### src/rtl/pc_gen.sv
// Program counter generator: sequential fetch, trap/jump/branch redirects, and a
// single pending-redirect slot that holds a redirect requested while fetch is stalled.
module pc_gen #(
  parameter logic [31:0] RESET_PC    = 32'h0000_0000,
  parameter logic [31:0] TRAP_VECTOR = 32'h0000_0100
) (
  input  logic        clk,
  input  logic        reset,
  input  logic        stall,
  input  logic        branch_en,
  input  logic [31:0] branch_target,
  input  logic        jump_en,
  input  logic [31:0] jump_target,
  input  logic        trap_en,
  output logic [31:0] pc,
  output logic [31:0] pc_plus4,
  output logic        pc_valid,
  output logic        redirect_pending,
  output logic        misalign_err,
  output logic [31:0] fetch_count
);

  // Encoding order is the redirect priority, so a plain compare ranks requests.
  typedef enum logic [1:0] {
    REQ_NONE   = 2'd0,
    REQ_BRANCH = 2'd1,
    REQ_JUMP   = 2'd2,
    REQ_TRAP   = 2'd3
  } req_t;

  req_t        pend_prio;
  logic [31:0] pend_tgt;
  req_t        new_prio;
  logic [31:0] new_tgt;
  req_t        sel_prio;
  logic [31:0] sel_tgt;
  logic        take_new;
  logic        advance;

  assign pc_plus4 = pc + 32'd4;

  always_comb begin
    new_prio = REQ_NONE;
    new_tgt  = branch_target;
    if (trap_en) begin
      new_prio = REQ_TRAP;
      new_tgt  = TRAP_VECTOR;
    end else if (jump_en) begin
      new_prio = REQ_JUMP;
      new_tgt  = jump_target;
    end else if (branch_en) begin
      new_prio = REQ_BRANCH;
      new_tgt  = branch_target;
    end
    take_new = (new_prio != REQ_NONE) && (new_prio >= pend_prio);
    sel_prio = take_new ? new_prio : pend_prio;
    sel_tgt  = take_new ? new_tgt  : pend_tgt;
    // The first cycle after reset release presents RESET_PC and behaves like a stall.
    advance  = pc_valid && !stall;
  end

  always_ff @(posedge clk) begin
    if (!reset) begin
      pc               <= RESET_PC;
      pc_valid         <= 1'b0;
      pend_prio        <= REQ_NONE;
      pend_tgt         <= 32'd0;
      redirect_pending <= 1'b0;
      misalign_err     <= 1'b0;
      fetch_count      <= 32'd0;
    end else begin
      pc_valid     <= 1'b1;
      misalign_err <= 1'b0;
      if (advance) begin
        fetch_count      <= fetch_count + 32'd1;
        pend_prio        <= REQ_NONE;
        redirect_pending <= 1'b0;
        if (sel_prio != REQ_NONE) begin
          pc           <= {sel_tgt[31:2], 2'b00};
          misalign_err <= |sel_tgt[1:0];
        end else begin
          pc <= pc_plus4;
        end
      end else if (take_new) begin
        pend_prio        <= new_prio;
        pend_tgt         <= new_tgt;
        redirect_pending <= 1'b1;
      end
    end
  end

endmodule

### config.mk
export PLATFORM = asap7
export DESIGN_NAME = pc_gen
export DESIGN_NICKNAME = d
export VERILOG_FILES = /design/src/rtl/pc_gen.sv
export SDC_FILE = /design/constraint.sdc
export NUM_CORES = 1
export LEC_CHECK = 0
export BUFFER_PORTS_ARGS = -buffer_cell BUFx2_ASAP7_75t_R
export CORE_MARGIN = 1
export CORE_UTILIZATION = 50
export CORNER = BC
export CTS_BUF_LIST = BUFx8_ASAP7_75t_R
export DETAILED_ROUTE_END_ITERATION = 16
export GPL_TIMING_DRIVEN = 0
export PLACE_DENSITY = 0.76
export SETUP_SLACK_MARGIN = 15.0
export SLEW_MARGIN = 20
export SYNTH_ARGS = -nofsm -noshare
export SYNTH_HDL_FRONTEND = slang
export SYNTH_SLANG_ARGS = --single-unit
### constraint.sdc
# times in ps, capacitances in fF
create_clock -name clk -period 480 [get_ports clk]
set_input_delay 120 -clock clk [delete_from_list [all_inputs] [get_ports clk]]
set_output_delay 120 -clock clk [all_outputs]
set_load 1 [all_outputs]
== Word-level counts from Yosys, hierarchy flattened ==
Cells that the tools add are included.

* Register bits after elaboration: 101
* Bits of input ports: 70
* Output and inout bits: 99
* Logic and storage cells: 28

* $add $sub $neg: 2
* Magnitude comparators: 1
* Mux-type cells: 9
* Bitwise operators: 1
* Reduce and logical (&&, ||, !) cells: 8

{| class="wikitable"
|+ Operators by type and width
! kind !! number
|-
| 32-bit two-way mux || 4
|-
| 32-bit by 1-bit adder with 32-bit output (second input constant) || 1
|-
| 32-bit by 3-bit adder with 32-bit output (second input constant) || 1
|-
| 2-bit two-way mux || 3
|-
| 2-bit nonzero test || 2
|-
| 2-bit OR reduction || 2
|-
| 3-bit AND reduction || 1
|-
| 2-bit greater-or-equal comparator || 1
|-
| 1-bit logical AND || 2
|-
| 1-bit two-way mux || 2
|-
| 1-bit zero test || 1
|-
| 1-bit inverter || 1
|}

== Logic depth before layout (Yosys ltp) ==
Gate-level depths: netlist of run 1.

* Depth after elaboration: 8
* Gate-level depth with buffers: 8
* Depth with buffers taken out: 5

== Worst setup path before layout of run 1 ==
No wires, ideal clock.

* Kind: register -> output
* Start: register pc[2]
* End: output pc_plus4[22]
* Arrival: 195.0 ps
* Data required time: 360.0 ps
* Path slack: 165.0 ps
* Stages on the path, launching flop included: 8
* Path buffers: 2
* Cell sequence: DFFHQNx1 > OR5x1 > BUFx6f > OR3x1 > BUFx6f > OR3x1 > NAND2x1 > AND2x2

* Longest elaborated chain between the ends: 1

{| class="wikitable"
|+ Ends and longest elaborated chain
! what !! RTL line !! RTL
|-
| start, declared || 15 || <nowiki>output logic [31:0] pc,</nowiki>
|-
| start signal, assigned || 79 || <nowiki>pc <= {sel_tgt[31:2], 2'b00};</nowiki>
|-
| start signal, assigned || 82 || <nowiki>pc <= pc_plus4;</nowiki>
|-
| 32-bit by 3-bit adder with 32-bit output || 40 || <nowiki>assign pc_plus4 = pc + 32'd4;</nowiki>
|-
| end, declared || 16 || <nowiki>output logic [31:0] pc_plus4,</nowiki>
|}

Every way passes these cells.

== Final worst setup path of run 1 ==
* Start: register pc[2]
* End: output pc_plus4[26]

Same word-level chain as after synthesis.

==> metrics.md, run 1 <==
| Metric | Value |
|---|---|
| Outcome | `completed` |
| VDD IR max | `2.142 mV` |
| Clock sink count | `99` |
| Fin. Hold Viols | `0` |
| Placer Congestion | `approximately 0.61` |
| DRT iter0 DRCs | `233` |
| Die width | `roughly 15 microns` |
| Number of gates resized after CTS | `0` |
| Worst setup SP type | `register` |
| Ys async rst share | `0` |
| Post-CTS setup buffer count | `0` |
| Post-route setup TNS | `0 ps` |
| Setup crit end kind | `output pin` |
| M3 Use GR | `0.2212` |
| Post-DP HPWL | `1735 microns` |
| First-pass GRT wire length | `roughly 3300 microns` |
| Htree depth | `3` |
| Max Clock Freq | `2570 MHz` |
| Final setup vio count | `0` |
| Synth unique cells | `33` |
| #FFs+latches synth | `99` |
| ANT nets after route | `0` |
| Vias in the first global route | `roughly 6800` |
| Row cnt | `49` |
| Pleak | `around 68 nW` |
| Pre-Repair DR Iteration Count | `6` |
| Ys Warns | `1` |
| PwrDens | `approximately 7300 nW/um^2` |
| Total track usage | `0.1126` |
| Number of antenna diodes | `0` |
| Critical Path RT | `between 300 and 400 ps` |
| Port bufs | `163` |
| Setup slack, reg-to-reg | `between 200 and 250 ps` |
| Worst-case reg-to-reg path depth | `7` |
| Max Slew Vio Count | `0` |
| Final Cell Area | `~110 sq um` |
| Clock Skew | `around 3.1 ps` |
| Die Ht | `between 15 and 20 microns` |
| Avg Vias per Cell | `between 7 and 8` |
| RSZ-0062 raised after global routing | `false` |
| Post-synthesis sequential area ratio | `0.3246` |
| # DRC | `0` |
| CTS root buffer | `BUFx8` |
| Largest net degree at the start of global routing | `16` |
| Fin crit share | `0.8106` |
| Finished Layout Cells | `around 1000` |
| Nets | `between 900 and 1000` |
| Busiest grt layer | `M2` |
| Post-placement worst setup slack | `about 140 ps` |
| CTS tree | `built` |
| P&R area growth vs syn | `18.95%` |
| M4 Wirelength | `between 200 and 300 microns` |
| Dpl cell area | `around 100 sq um` |
| CTS buffer count | `9` |
| Initial Util | `0.5060` |
| Measured slew at the worst slew-check pin | `91.33 ps` |
| Via count | `between 7000 and 8000` |
| Syn_area_per_cell | `roughly 0.12 sq um` |
| Cells after DPL | `between 1000 and 1500` |
| Routed wire per std cell | `approximately 2.1 microns` |
| Critical path arrival | `269 ps` |
| Top FF cell, synth | `DFFHQNx1` |
| Latest clock arrival within the worst-skew pair | `about 43 ps` |
| GRT M2 Usage | `0.2591` |
| Hold Crit Class | `register to register` |
| Die area | `around 240 sq um` |
| Reg-to-Reg Start | `pc[2]` |
| Max capacitance violation total | `0` |
| Fraction of layout cells with a size suffix above 1 | `0.4508` |
| CTS Hold Bufs | `0` |
| Max transition margin | `0.7146` |
| CORE AREA | `175.7 sq um` |
| DRT M2 WL | `between 800 and 900 microns` |
| Hold Path Cell Cnt | `2` |
| Peak fanout along the critical path | `10` |
| M3 WL post-DR | `slightly above 1000 microns` |
| Hold_sp | `fetch_count[31]` |
| M4 Usage GRT | `0.03765` |
| IO Count | `between 150 and 200` |
| Max clock buf depth | `2` |
| Fin crit period | `just under 400 ps` |
| Routed wire length | `between 2000 and 2500 microns` |
| Grt ovf | `0` |
| Critical R2R Capture | `pc[27]` |
| Clock slew at the register clock pins of the worst setup and hold paths | `around 15 ps` |
| Filler cell count | `1004` |
| Kind of critical path | `register to output pin` |
| Mapped cell area | `88.92 sq um` |
| Hold Path Sink | `fetch_count[31]` |
| Synth Instances | `744` |
| Final WS setup | `slightly above 90 ps` |
==> state kept, by name (all words and copies together), names as in the netlist <==
| name | count |
|---|---|
| redirect_pending | 1 |
| misalign_err | 1 |
| pc | 30 |
| fetch_count | 32 |
| pend_prio | 2 |
| pc_valid | 1 |
| pend_tgt | 32 |
==> logic make-up after synthesis <==
family,share of synthesized area
compound gates,0.2433
xor+xnor,0.03968
buf+inv,0.09788
simple gates,0.2940
flops,0.3246
other cells,0.0004919
==> per-stage QoR <==
step                        util  hold slack, ps  total power [mW]
after detailed placement  0.5906           48.70            0.5824
after floorplan                -           45.46            0.5226
after global routing      0.6019           50.37            0.7937
after global placement    0.5906           46.72            0.5815
after CTS                 0.6019           48.99            0.7752
final                     0.6019           48.96            0.7748
==> worst max-delay path by stage <==
stage / slack [ps] / from / end
CTS: 93 / pc[2] / pc_plus4[22]
global placement: 141 / pc[2] / pc_plus4[22]
finish: 91 / pc[2] / pc_plus4[26]
floorplan: 165 / pc[2] / pc_plus4[22]
global route: 83 / pc[2] / pc_plus4[22]
detailed placement: 140 / pc[2] / pc_plus4[22]
==> layer usage <==
metal	part of all wire	vias to the layer above
M1	-	2932
M2	0.37	3924
M3	0.46	560
M4	0.13	89
M5	0.033	2
M6	0	0
M7	0	-
==> report_power, final <==
part | internal [mW] | leakage [nW] | switching (mW)
Sequential | 0.343 | 16.2 | 0.0202
Combinational | 0.115 | 50.2 | 0.0953
Clock | 0.0907 | 1.63 | 0.111
==> synth_stat cells (4+ instances only) <==
cell	n	area, sq um
AOI21x1	6	0.6998
DFFHQNx1	99	28.87
OR3x1	52	4.549
BUFx2	52	3.791
NOR2x1	25	2.187
OR4x1	17	1.735
OA211x2	28	3.266
AO32x1	14	1.633
AO221x1	34	4.957
AND3x1	43	3.762
NAND2x1	28	2.449
BUFx6f	4	0.5832
AOI221x1	9	1.837
OR5x1	6	0.6998
AO222x2	4	0.6998
OA21x2	15	1.531
OAI21x1	18	2.100
XNOR2x2	21	3.368
AND2x2	91	7.961
INVx1	95	4.155
AO21x1	46	4.024
OR2x2	17	1.487
==> cells in the final DEF, fill, tap and decap left out, types with 14 or more instances in the layout <==
cell      synthesis  layout
BUFx2            52     215
AO32x1           14      14
OAI21x1          18      18
NOR2x1           25      25
OA21x2           15      15
OA211x2          28      28
DFFHQNx1         99      99
OR3x1            52      52
OR4x1            17      17
OR2x2            17      17
AND2x2           91      91
NAND2x1          28      28
AND3x1           43      43
AO221x1          34      34
XNOR2x2          21      21
AO21x1           46      46
INVx1            95      96
==> final cells by class <==
cell class              instances  area [sq um]  area share
tie cells                       4        0.1750    0.001654
clock buffers                   9         1.575     0.01489
clock inverters                 6        0.4082    0.003859
inverters                      95         4.155     0.03928
well taps                      98         2.858     0.02702
flip-flops and latches         99         28.87      0.2729
plain buffers                  58         4.549     0.04300
multi-input cells             491         51.31      0.4850
repair buffers                163         11.88      0.1123
==> critical path: stages, from the launching register on <==
cell	delay, ps
DFFHQNx1	54
OR5x1	41
OR3x1	25
BUFx6f	17
OR3x1	29
OR2x2	22
XNOR2x2	21
BUFx2	13
No activity file was read; power rests on OpenSTA's default activity.
==> run 2, diff against run 1 <==
--- a/config.mk
+++ b/config.mk
@@ -12,7 +12,7 @@
 export CTS_BUF_LIST = BUFx8_ASAP7_75t_R
 export DETAILED_ROUTE_END_ITERATION = 16
 export GPL_TIMING_DRIVEN = 0
-export PLACE_DENSITY = 0.76
+export PLACE_DENSITY = 0.79
 export SETUP_SLACK_MARGIN = 15.0
 export SLEW_MARGIN = 20
 export SYNTH_ARGS = -nofsm -noshare
==> constraint.sdc (replaced) <==
# times in ps, capacitances in fF
create_clock -name clk -period 335 [get_ports clk]
set_input_delay 83.75 -clock clk [delete_from_list [all_inputs] [get_ports clk]]
set_output_delay 83.75 -clock clk [all_outputs]
set_load 1 [all_outputs]
==> run 2 against run 1 <==
Global-route usage increased by 0.23 points. Via count increased by 2.0%. Combinational power increased by 53%. Critical path depth increased by 2. Sequential share of layout area decreased by 0.85 points. Design area increased by 3.3%. Largest cell class unchanged. The run now ends with negative setup slack unresolved. Register-to-register slack got worse by 150 ps.
==> metrics.md, run 2 (same netlist as run 1, synthesis figures left out) <==
| Metric | Value |
|---|---|
| Port bufs | `163 (unchanged)` |
| Filler cell count | `985 (-1.9%)` |
| Avg Vias per Cell | `7.283 (-0.76%)` |
| Worst setup SP type | `register` |
| Largest net degree at the start of global routing | `17 (+1)` |
| Initial Util | `0.5060 (unchanged)` |
| Largest stage delay on the critical path | `38 ps (-16 ps)` |
| CORE AREA | `175.7 sq um (unchanged)` |
| Fraction of layout cells with a size suffix above 1 | `0.4732 (+0.02243)` |
| Design Power | `1.138 mW (+47%)` |
| Post-DP HPWL | `1728 microns (-0.41%)` |
| Max Clock Freq | `~3000 MHz` |
| First-pass GRT wire length | `3406 microns (+1.9%)` |
| Nets | `1018 (+2.7%)` |
| Fin. Hold Viols | `0 (unchanged)` |
| Row cnt | `49 (unchanged)` |
| Most frequent cells in the layout | `198 x BUFx2, 97 x DFFHQNx1, 96 x INVx1` |
| Gate power share | `0.283 (+0.012)` |
| Final setup vio count | `1 (+1)` |
| Fin crit share | `1.004` |
| Kind of critical path | `register to output pin` |
| Dpl cell area | `103.8 sq um (unchanged)` |
| VDD IR max | `3.246 mV (+52%)` |
| Latest clock arrival within the worst-skew pair | `43 ps (about the same)` |
| Crit-path most repeated cell | `BUFx6f` |
| Setup crit end kind | `output pin` |
| Failing checks | `negative setup slack` |
| Pleak | `73.62 nW (+8.3%)` |
| Via count | `7654 (+2.0%)` |
| Clock sink count | `99 (unchanged)` |
| Top flop regs | `fetch_count: 32 flops, pend_tgt: 32 flops, pc: 30 flops` |
| Area of the multi-input gates | `51.61 sq um (+0.60%)` |
| Placer Congestion | `0.6147 (+0.16%)` |
| Die width | `15.34 microns (unchanged)` |
| Outcome | `finished with violations` |
| Max clock buf depth | `2 (unchanged)` |
| Critical Path RT | `251 ps (-109 ps)` |
| RSZ-0062 raised after global routing | `true` |
| IO Count | `169 (unchanged)` |
| Clock power share | `0.265 (+0.004)` |
| PwrDens | `10420 nW/um^2 (+42%)` |
| Power share of the sequential group | `0.452 (-0.016)` |
| Grt ovf | `0 (unchanged)` |
| Cells along the critical path | `BUFx6f > OR4x2 > BUFx6f > OR3x1 > BUFx6f > OR3x1 > NAND2x1 > AND2x2 > BUFx3` |
| DRT iter0 DRCs | `226 (-3.0%)` |
| Fin crit period | `336.4 ps` |
| Cells after DPL | `1008 (unchanged)` |
| Pre-Repair DR Iteration Count | `4 (-2)` |
| Sequential Area | `28.90 sq um (+0.10%)` |
| Finished Layout Cells | `1051 (+2.7%)` |
| CTS tree | `built` |
| Hold Crit Class | `input pin to register` |
| Die area | `235.2 sq um (unchanged)` |
| NetSw | `0.3382 mW (+49%)` |
| Final Cell Area | `109.3 sq um (+3.3%)` |
| CTS Hold Bufs | `0 (unchanged)` |
| Util after Layout | `0.6219 (+0.01999)` |
| Most common cell after layout, fill and taps aside | `BUFx2` |
| Number of antenna diodes | `0 (unchanged)` |
| Routed wire length | `2246 microns (+2.1%)` |
| Routed wire per std cell | `2.137 microns (-0.58%)` |
| P&R area growth vs syn | `22.91%` |
| CTS root buffer | `BUFx8` |
| Max transition margin | `0.7148 (about the same)` |
| ANT nets after route | `0 (unchanged)` |
| Measured slew at the worst slew-check pin | `91.27 ps (-0.06035 ps)` |
| Max Slew Vio Count | `0 (unchanged)` |
| Sw Ratio | `0.2971 (+0.004221)` |
| Clock Skew | `3.146 ps (+0.06781 ps)` |
| Final WS setup | `-1.401 ps (-92.33 ps)` |
| Post-placement worst setup slack | `29.86 ps (-110.4 ps)` |
| CTS buffer count | `9 (unchanged)` |
| CP max stage cell | `DFFHQNx1` |
| # DRC | `0 (unchanged)` |
| Max capacitance violation total | `0 (unchanged)` |
| Clock slew at the register clock pins of the worst setup and hold paths | `15 ps (about the same)` |
| Critical path arrival | `253 ps (-16 ps)` |
| Cell-internal power | `0.8001 mW (+46%)` |
| Vias in the first global route | `7029 (+4.0%)` |
| Htree depth | `3 (unchanged)` |
| Total track usage | `0.1149 (+0.002333)` |
| Peak fanout along the critical path | `5 (-5)` |
| Die Ht | `15.34 microns (unchanged)` |
## run 2: cell types whose count changed in the layout (fill, tap and decap cells not counted), moves of 2 or more
cell / previous run / this run
DFFHQNx2: 0 / 2
BUFx6f: 4 / 8
DFFHQNx1: 99 / 97
NOR2x2: 0 / 3
BUFx3: 2 / 40
BUFx2: 215 / 198
NOR2x1: 25 / 22
## run 2: power by group through the flow
stage	logic [mW]	registers, mW	clock network, mW
2_1_floorplan	0.218	0.531	0
3_3_place_gp	0.299	0.534	0
3_5_place_dp	0.301	0.535	0
4_1_cts	0.321	0.514	0.301
5_1_grt	0.336	0.515	0.315
6_report	0.322	0.514	0.302
## run 2: worst max-delay path: cells and delay by family, from the launching register on
family	cells	cell delay [ps]
DFF	1	38
and+or+nand+nor	5	111
buffers and inverters	4	58
## run 2: path summary, 6_finish.rpt
kind | depth (start not counted) | end | start | slack, ps
setup reg to reg | 11 | pc[30] | pc[7] | 101
hold / removal | 1 | pc_valid | reset | 43
setup / recovery | 9 | pc_plus4[22] | pc[7] | -1
hold reg to reg | 2 | fetch_count[31] | fetch_count[31] | 48
## run 2: timing repair
action,4_1_cts,5_1_grt
setup buffers,18,9
gates cloned,1,0
pin swaps,22,14
gates resized for setup,20,9
setup endpoints to repair,14,20
## run 2: final cells by class
cell class              instances  share of cell area
plain buffers                  58             0.04176
clock buffers                   9             0.01441
clock inverters                 7            0.004936
inverters                      95             0.03802
multi-input cells             491              0.4723
flip-flops and latches         99              0.2644
well taps                      98             0.02615
tie cells                       4            0.001601
repair buffers                190              0.1365
## run 2: per-layer routing
layer  up-vias  wire length, microns  global-route usage
M2        3978                   799              0.2544
M7           -                     0                   0
M5           2                    93             0.03416
M3         577                  1073              0.2310
M6           0                     1                   0
M4         111                   278             0.03970
M1        2986                     -                   -
## run 2: through the flow
stage | hold WS (ps) | setup TNS [ps]
floorplan | 45.46 | 0
global placement | 46.66 | 0
detailed placement | 47.65 | 0
CTS | 42.17 | -1.099
global route | 41.05 | -25.79
finish | 43.00 | -1.401
==> run 3, diff against run 2 <==
--- a/config.mk
+++ b/config.mk
@@ -5,8 +5,9 @@
 export SDC_FILE = /design/constraint.sdc
 export NUM_CORES = 1
 export LEC_CHECK = 0
+export ABC_AREA = 1
 export BUFFER_PORTS_ARGS = -buffer_cell BUFx2_ASAP7_75t_R
-export CORE_MARGIN = 1
+export CORE_MARGIN = 1.5
 export CORE_UTILIZATION = 50
 export CORNER = BC
 export CTS_BUF_LIST = BUFx8_ASAP7_75t_R
==> run 3 against run 2 <==
The flow now finishes without violations. Clock skew is 0.74 ps higher. Non-clock buffer count is 42 lower. Flip-flop and latch count stayed put. Die area is 19% higher. Worst setup slack better by 23 ps. Design area is 2.6% higher. Critical path type unchanged.
==> metrics.md, run 3 <==
| Metric | Value |
|---|---|
| Outcome | `completed` |
| Vias in the first global route | `6764 (-3.8%)` |
| Filler cell count | `1042 (+5.8%)` |
| Largest family of logic cells by synthesized area | `simple AND/OR/NAND/NOR gates` |
| Post-DP HPWL | `1759 microns (+1.8%)` |
| Fin crit share | `0.9352 (-0.06902)` |
| Largest net degree at the start of global routing | `16 (-1)` |
| PwrDens | `8781 nW/um^2 (-16%)` |
| # DRC | `0 (unchanged)` |
| Finished Layout Cells | `1097 (+4.4%)` |
| Crit-path most repeated cell | `NOR2x2` |
| Setup slack, reg-to-reg | `132 ps (+32 ps)` |
| Hold Crit Class | `register to register` |
| Max Clock Freq | `3192 MHz (+7.4%)` |
| Compound-cell area share of the yosys netlist | `0.2535 (+0.01020)` |
| Cells along the critical path | `NOR2x2 > NAND2x1 > NOR2x2 > NAND3x2 > INVx1 > AOI21x1 > OR2x2 > BUFx2` |
| Final setup vio count | `0 (-1)` |
| CP startpoint | `pc[11]` |
| Post-route setup TNS | `0 ps (+1.401 ps)` |
| Critical Path RT | `251 ps (about the same)` |
| Top cell family by delay on the critical path | `simple AND/OR/NAND/NOR gates` |
| Crit path depth | `8 (-1)` |
| Synth Instances | `810 (+8.9%)` |
| Routed wire per std cell | `1.962 microns (-8.2%)` |
| Via count | `7290 (-4.8%)` |
| Most frequent cells in the layout | `188 x BUFx2, 120 x INVx1, 109 x NAND2x1` |
| Initial Util | `0.5094 (+0.003398)` |
| Yosys top cell area share | `0.3061 (-0.01857)` |
| Die width | `16.73 microns (+9.1%)` |
| Max Slew Vio Count | `0 (unchanged)` |
| Avg Vias per Cell | `6.645 (-8.7%)` |
| Cells after DPL | `1077 (+6.8%)` |
| Fraction of layout cells with a size suffix above 1 | `0.3400 (-0.1332)` |
| CP max stage cell | `DFFHQNx2` |
| Max capacitance violation total | `0 (unchanged)` |
| Number of antenna diodes | `0 (unchanged)` |
| Routed wire length | `2152 microns (-4.2%)` |
| Largest stage delay on the critical path | `52 ps (+13 ps)` |
| Design Power | `0.9849 mW (-13%)` |
| Final Cell Area | `112.2 sq um (+2.6%)` |
| Min Hold Slack | `36.14 ps (-6.859 ps)` |
| Worst-case reg-to-reg path depth | `7 (-4)` |
| Grt ovf | `0 (unchanged)` |
| Htree depth | `3 (unchanged)` |
| Ys Warns | `1 (unchanged)` |
| Max transition margin | `0.7682 (+0.05340)` |
| Synth unique cells | `29 (-12%)` |
| Post-placement worst setup slack | `56.69 ps (+26.83 ps)` |
| First-pass GRT wire length | `3328 microns (-2.3%)` |
| CTS buffer count | `9 (unchanged)` |
| Critical path arrival | `230 ps (-23 ps)` |
| Clock Skew | `3.884 ps (+0.7376 ps)` |
| CORE AREA | `185.2 sq um (+5.4%)` |
| Placer Congestion | `0.5626 (-8.5%)` |
| CP bufs+invs | `2 (-2)` |
| Latest clock arrival within the worst-skew pair | `44 ps (about the same)` |
| DRT iter0 DRCs | `89 (-61%)` |
| Measured slew at the worst slew-check pin | `74.18 ps (-17.09 ps)` |
| Syn_area_per_cell | `0.1164 sq um (-2.6%)` |
| CTS root buffer | `BUFx8` |
| Ys async rst share | `0 (unchanged)` |
| #FFs+latches synth | `99 (unchanged)` |
| Row cnt | `50 (+2.0%)` |
| ANT nets after route | `0 (unchanged)` |
| Util after Layout | `0.6057 (-0.01612)` |
| Total track usage | `0.09157 (-0.02338)` |
| Pre-Repair DR Iteration Count | `4 (unchanged)` |
| Nets | `1063 (+4.4%)` |
| Top FF cell, synth | `DFFHQNx1` |
| Most frequent cell after synthesis | `INVx1` |
| IO Count | `169 (unchanged)` |
| Ranking of synthesized cells by area | `DFFHQNx1 31%, NAND2x1 10%, NOR2x1 9.6%` |
| Die Ht | `16.73 microns (+9.1%)` |
| Synth top cells by count | `120 x INVx1, 109 x NAND2x1, 104 x NOR2x1` |
| Post-synthesis sequential area ratio | `0.3061 (-0.01857)` |
| Clock sink count | `99 (unchanged)` |
| RSZ-0062 raised after global routing | `true` |
| Die area | `280.0 sq um (+19%)` |
| Max clock buf depth | `2 (unchanged)` |
| P&R area growth vs syn | `18.92%` |
| Kind of critical path | `register to output pin` |
| Final WS setup | `21.72 ps (+23.12 ps)` |
| VDD IR max | `3.104 mV (-4.4%)` |
| Worst setup SP type | `register` |
| Most common cell after layout, fill and taps aside | `BUFx2` |
| Worst setup endpoint | `pc_plus4[31]` |
| Dpl cell area | `109.3 sq um (+5.3%)` |
| Critical R2R Capture | `pc[7]` |
| Post-synthesis xor/xnor area fraction | `0.02891 (-0.01077)` |
| CTS tree | `built` |
| Top flop regs | `fetch_count: 32 flops, pend_tgt: 32 flops, pc: 30 flops` |
| Clock slew at the register clock pins of the worst setup and hold paths | `17 ps (+2 ps)` |
| Pleak | `69.04 nW (-6.2%)` |
| Post-synth top area cell | `DFFHQNx1` |
| Port bufs | `164 (+0.61%)` |
| Simple-Gate Fraction of Synth Area | `0.3175 (+0.02353)` |
| Reg-to-Reg Start | `pc_valid` |
| Fin. Hold Viols | `0 (unchanged)` |
| Peak fanout along the critical path | `6 (+1)` |
| Mapped cell area | `94.32 sq um (+6.1%)` |
| Fin crit period | `313.3 ps (-23.12 ps)` |
| Setup crit end kind | `output pin` |
| Area share of fa/ha/maj cells after synthesis | `0 (unchanged)` |
## run 3: cell types whose count changed after synthesis, moves of 25 or more
| cell | before | now |
|---|---|---|
| NOR2x1 | 25 | 104 |
| AOI21x1 | 6 | 49 |
| OR3x1 | 52 | 0 |
| AO221x1 | 34 | 0 |
| AND2x2 | 91 | 37 |
| INVx1 | 95 | 120 |
| AOI22x1 | 2 | 29 |
| OA211x2 | 28 | 2 |
| BUFx2 | 52 | 24 |
| NAND2x1 | 28 | 109 |
## run 3: how the worst min path moves through the flow
stage           startpoint           to  depth (start not counted)
2_1_floorplan  pend_tgt[1]  pend_tgt[1]                          1
3_3_place_gp   pend_tgt[6]  pend_tgt[6]                          1
3_5_place_dp   pend_tgt[3]  pend_tgt[3]                          1
4_1_cts        pend_tgt[0]  pend_tgt[0]                          1
5_1_grt        pend_tgt[0]  pend_tgt[0]                          1
6_report       pend_tgt[0]  pend_tgt[0]                          1
## run 3: what timing repair did
action / 4_1_cts / 5_1_grt
hold buffers: 0 / 0
endpoints found under the hold margin: 0 / 0
setup buffers: 1 / 3
gates cloned: 1 / 0
pin swaps: 3 / 1
endpoints found under the setup margin: 7 / 9
resized for setup: 3 / 4
## run 3: metal layers
layer | GRT usage | wire length (microns)
M6 | 0 | 0
M5 | 0.02505 | 82
M7 | 0 | 0
M3 | 0.1720 | 960
M2 | 0.2115 | 851
M4 | 0.03919 | 258
## run 3: power breakdown
part	total (mW)	internal, mW	switching (mW)
clock	0.300	0.142	0.158
combinational	0.198	0.0875	0.110
sequential	0.487	0.474	0.0133
total	0.985	0.703	0.281
## run 3: cells by family (layout without fill, tap and decap cells)
group           after synthesis  count (layout)
xor+xnor                     17              17
buf+inv                     167             350
other cells                   1               4
flops                        99              99
simple gates                321             322
compound gates              205             205
## run 3: layout make-up
class / instances / area [sq um] / share of cell area
clock inverters: 5 / 0.3499 / 0.003120
plain buffers: 38 / 3.033 / 0.02704
tie cells: 4 / 0.1750 / 0.001560
inverters: 129 / 5.788 / 0.05161
clock buffers: 10 / 1.750 / 0.01560
multi-input cells: 544 / 56.92 / 0.5075
flip-flops and latches: 99 / 28.93 / 0.2579
repair buffers: 168 / 12.31 / 0.1097
well taps: 100 / 2.916 / 0.02600
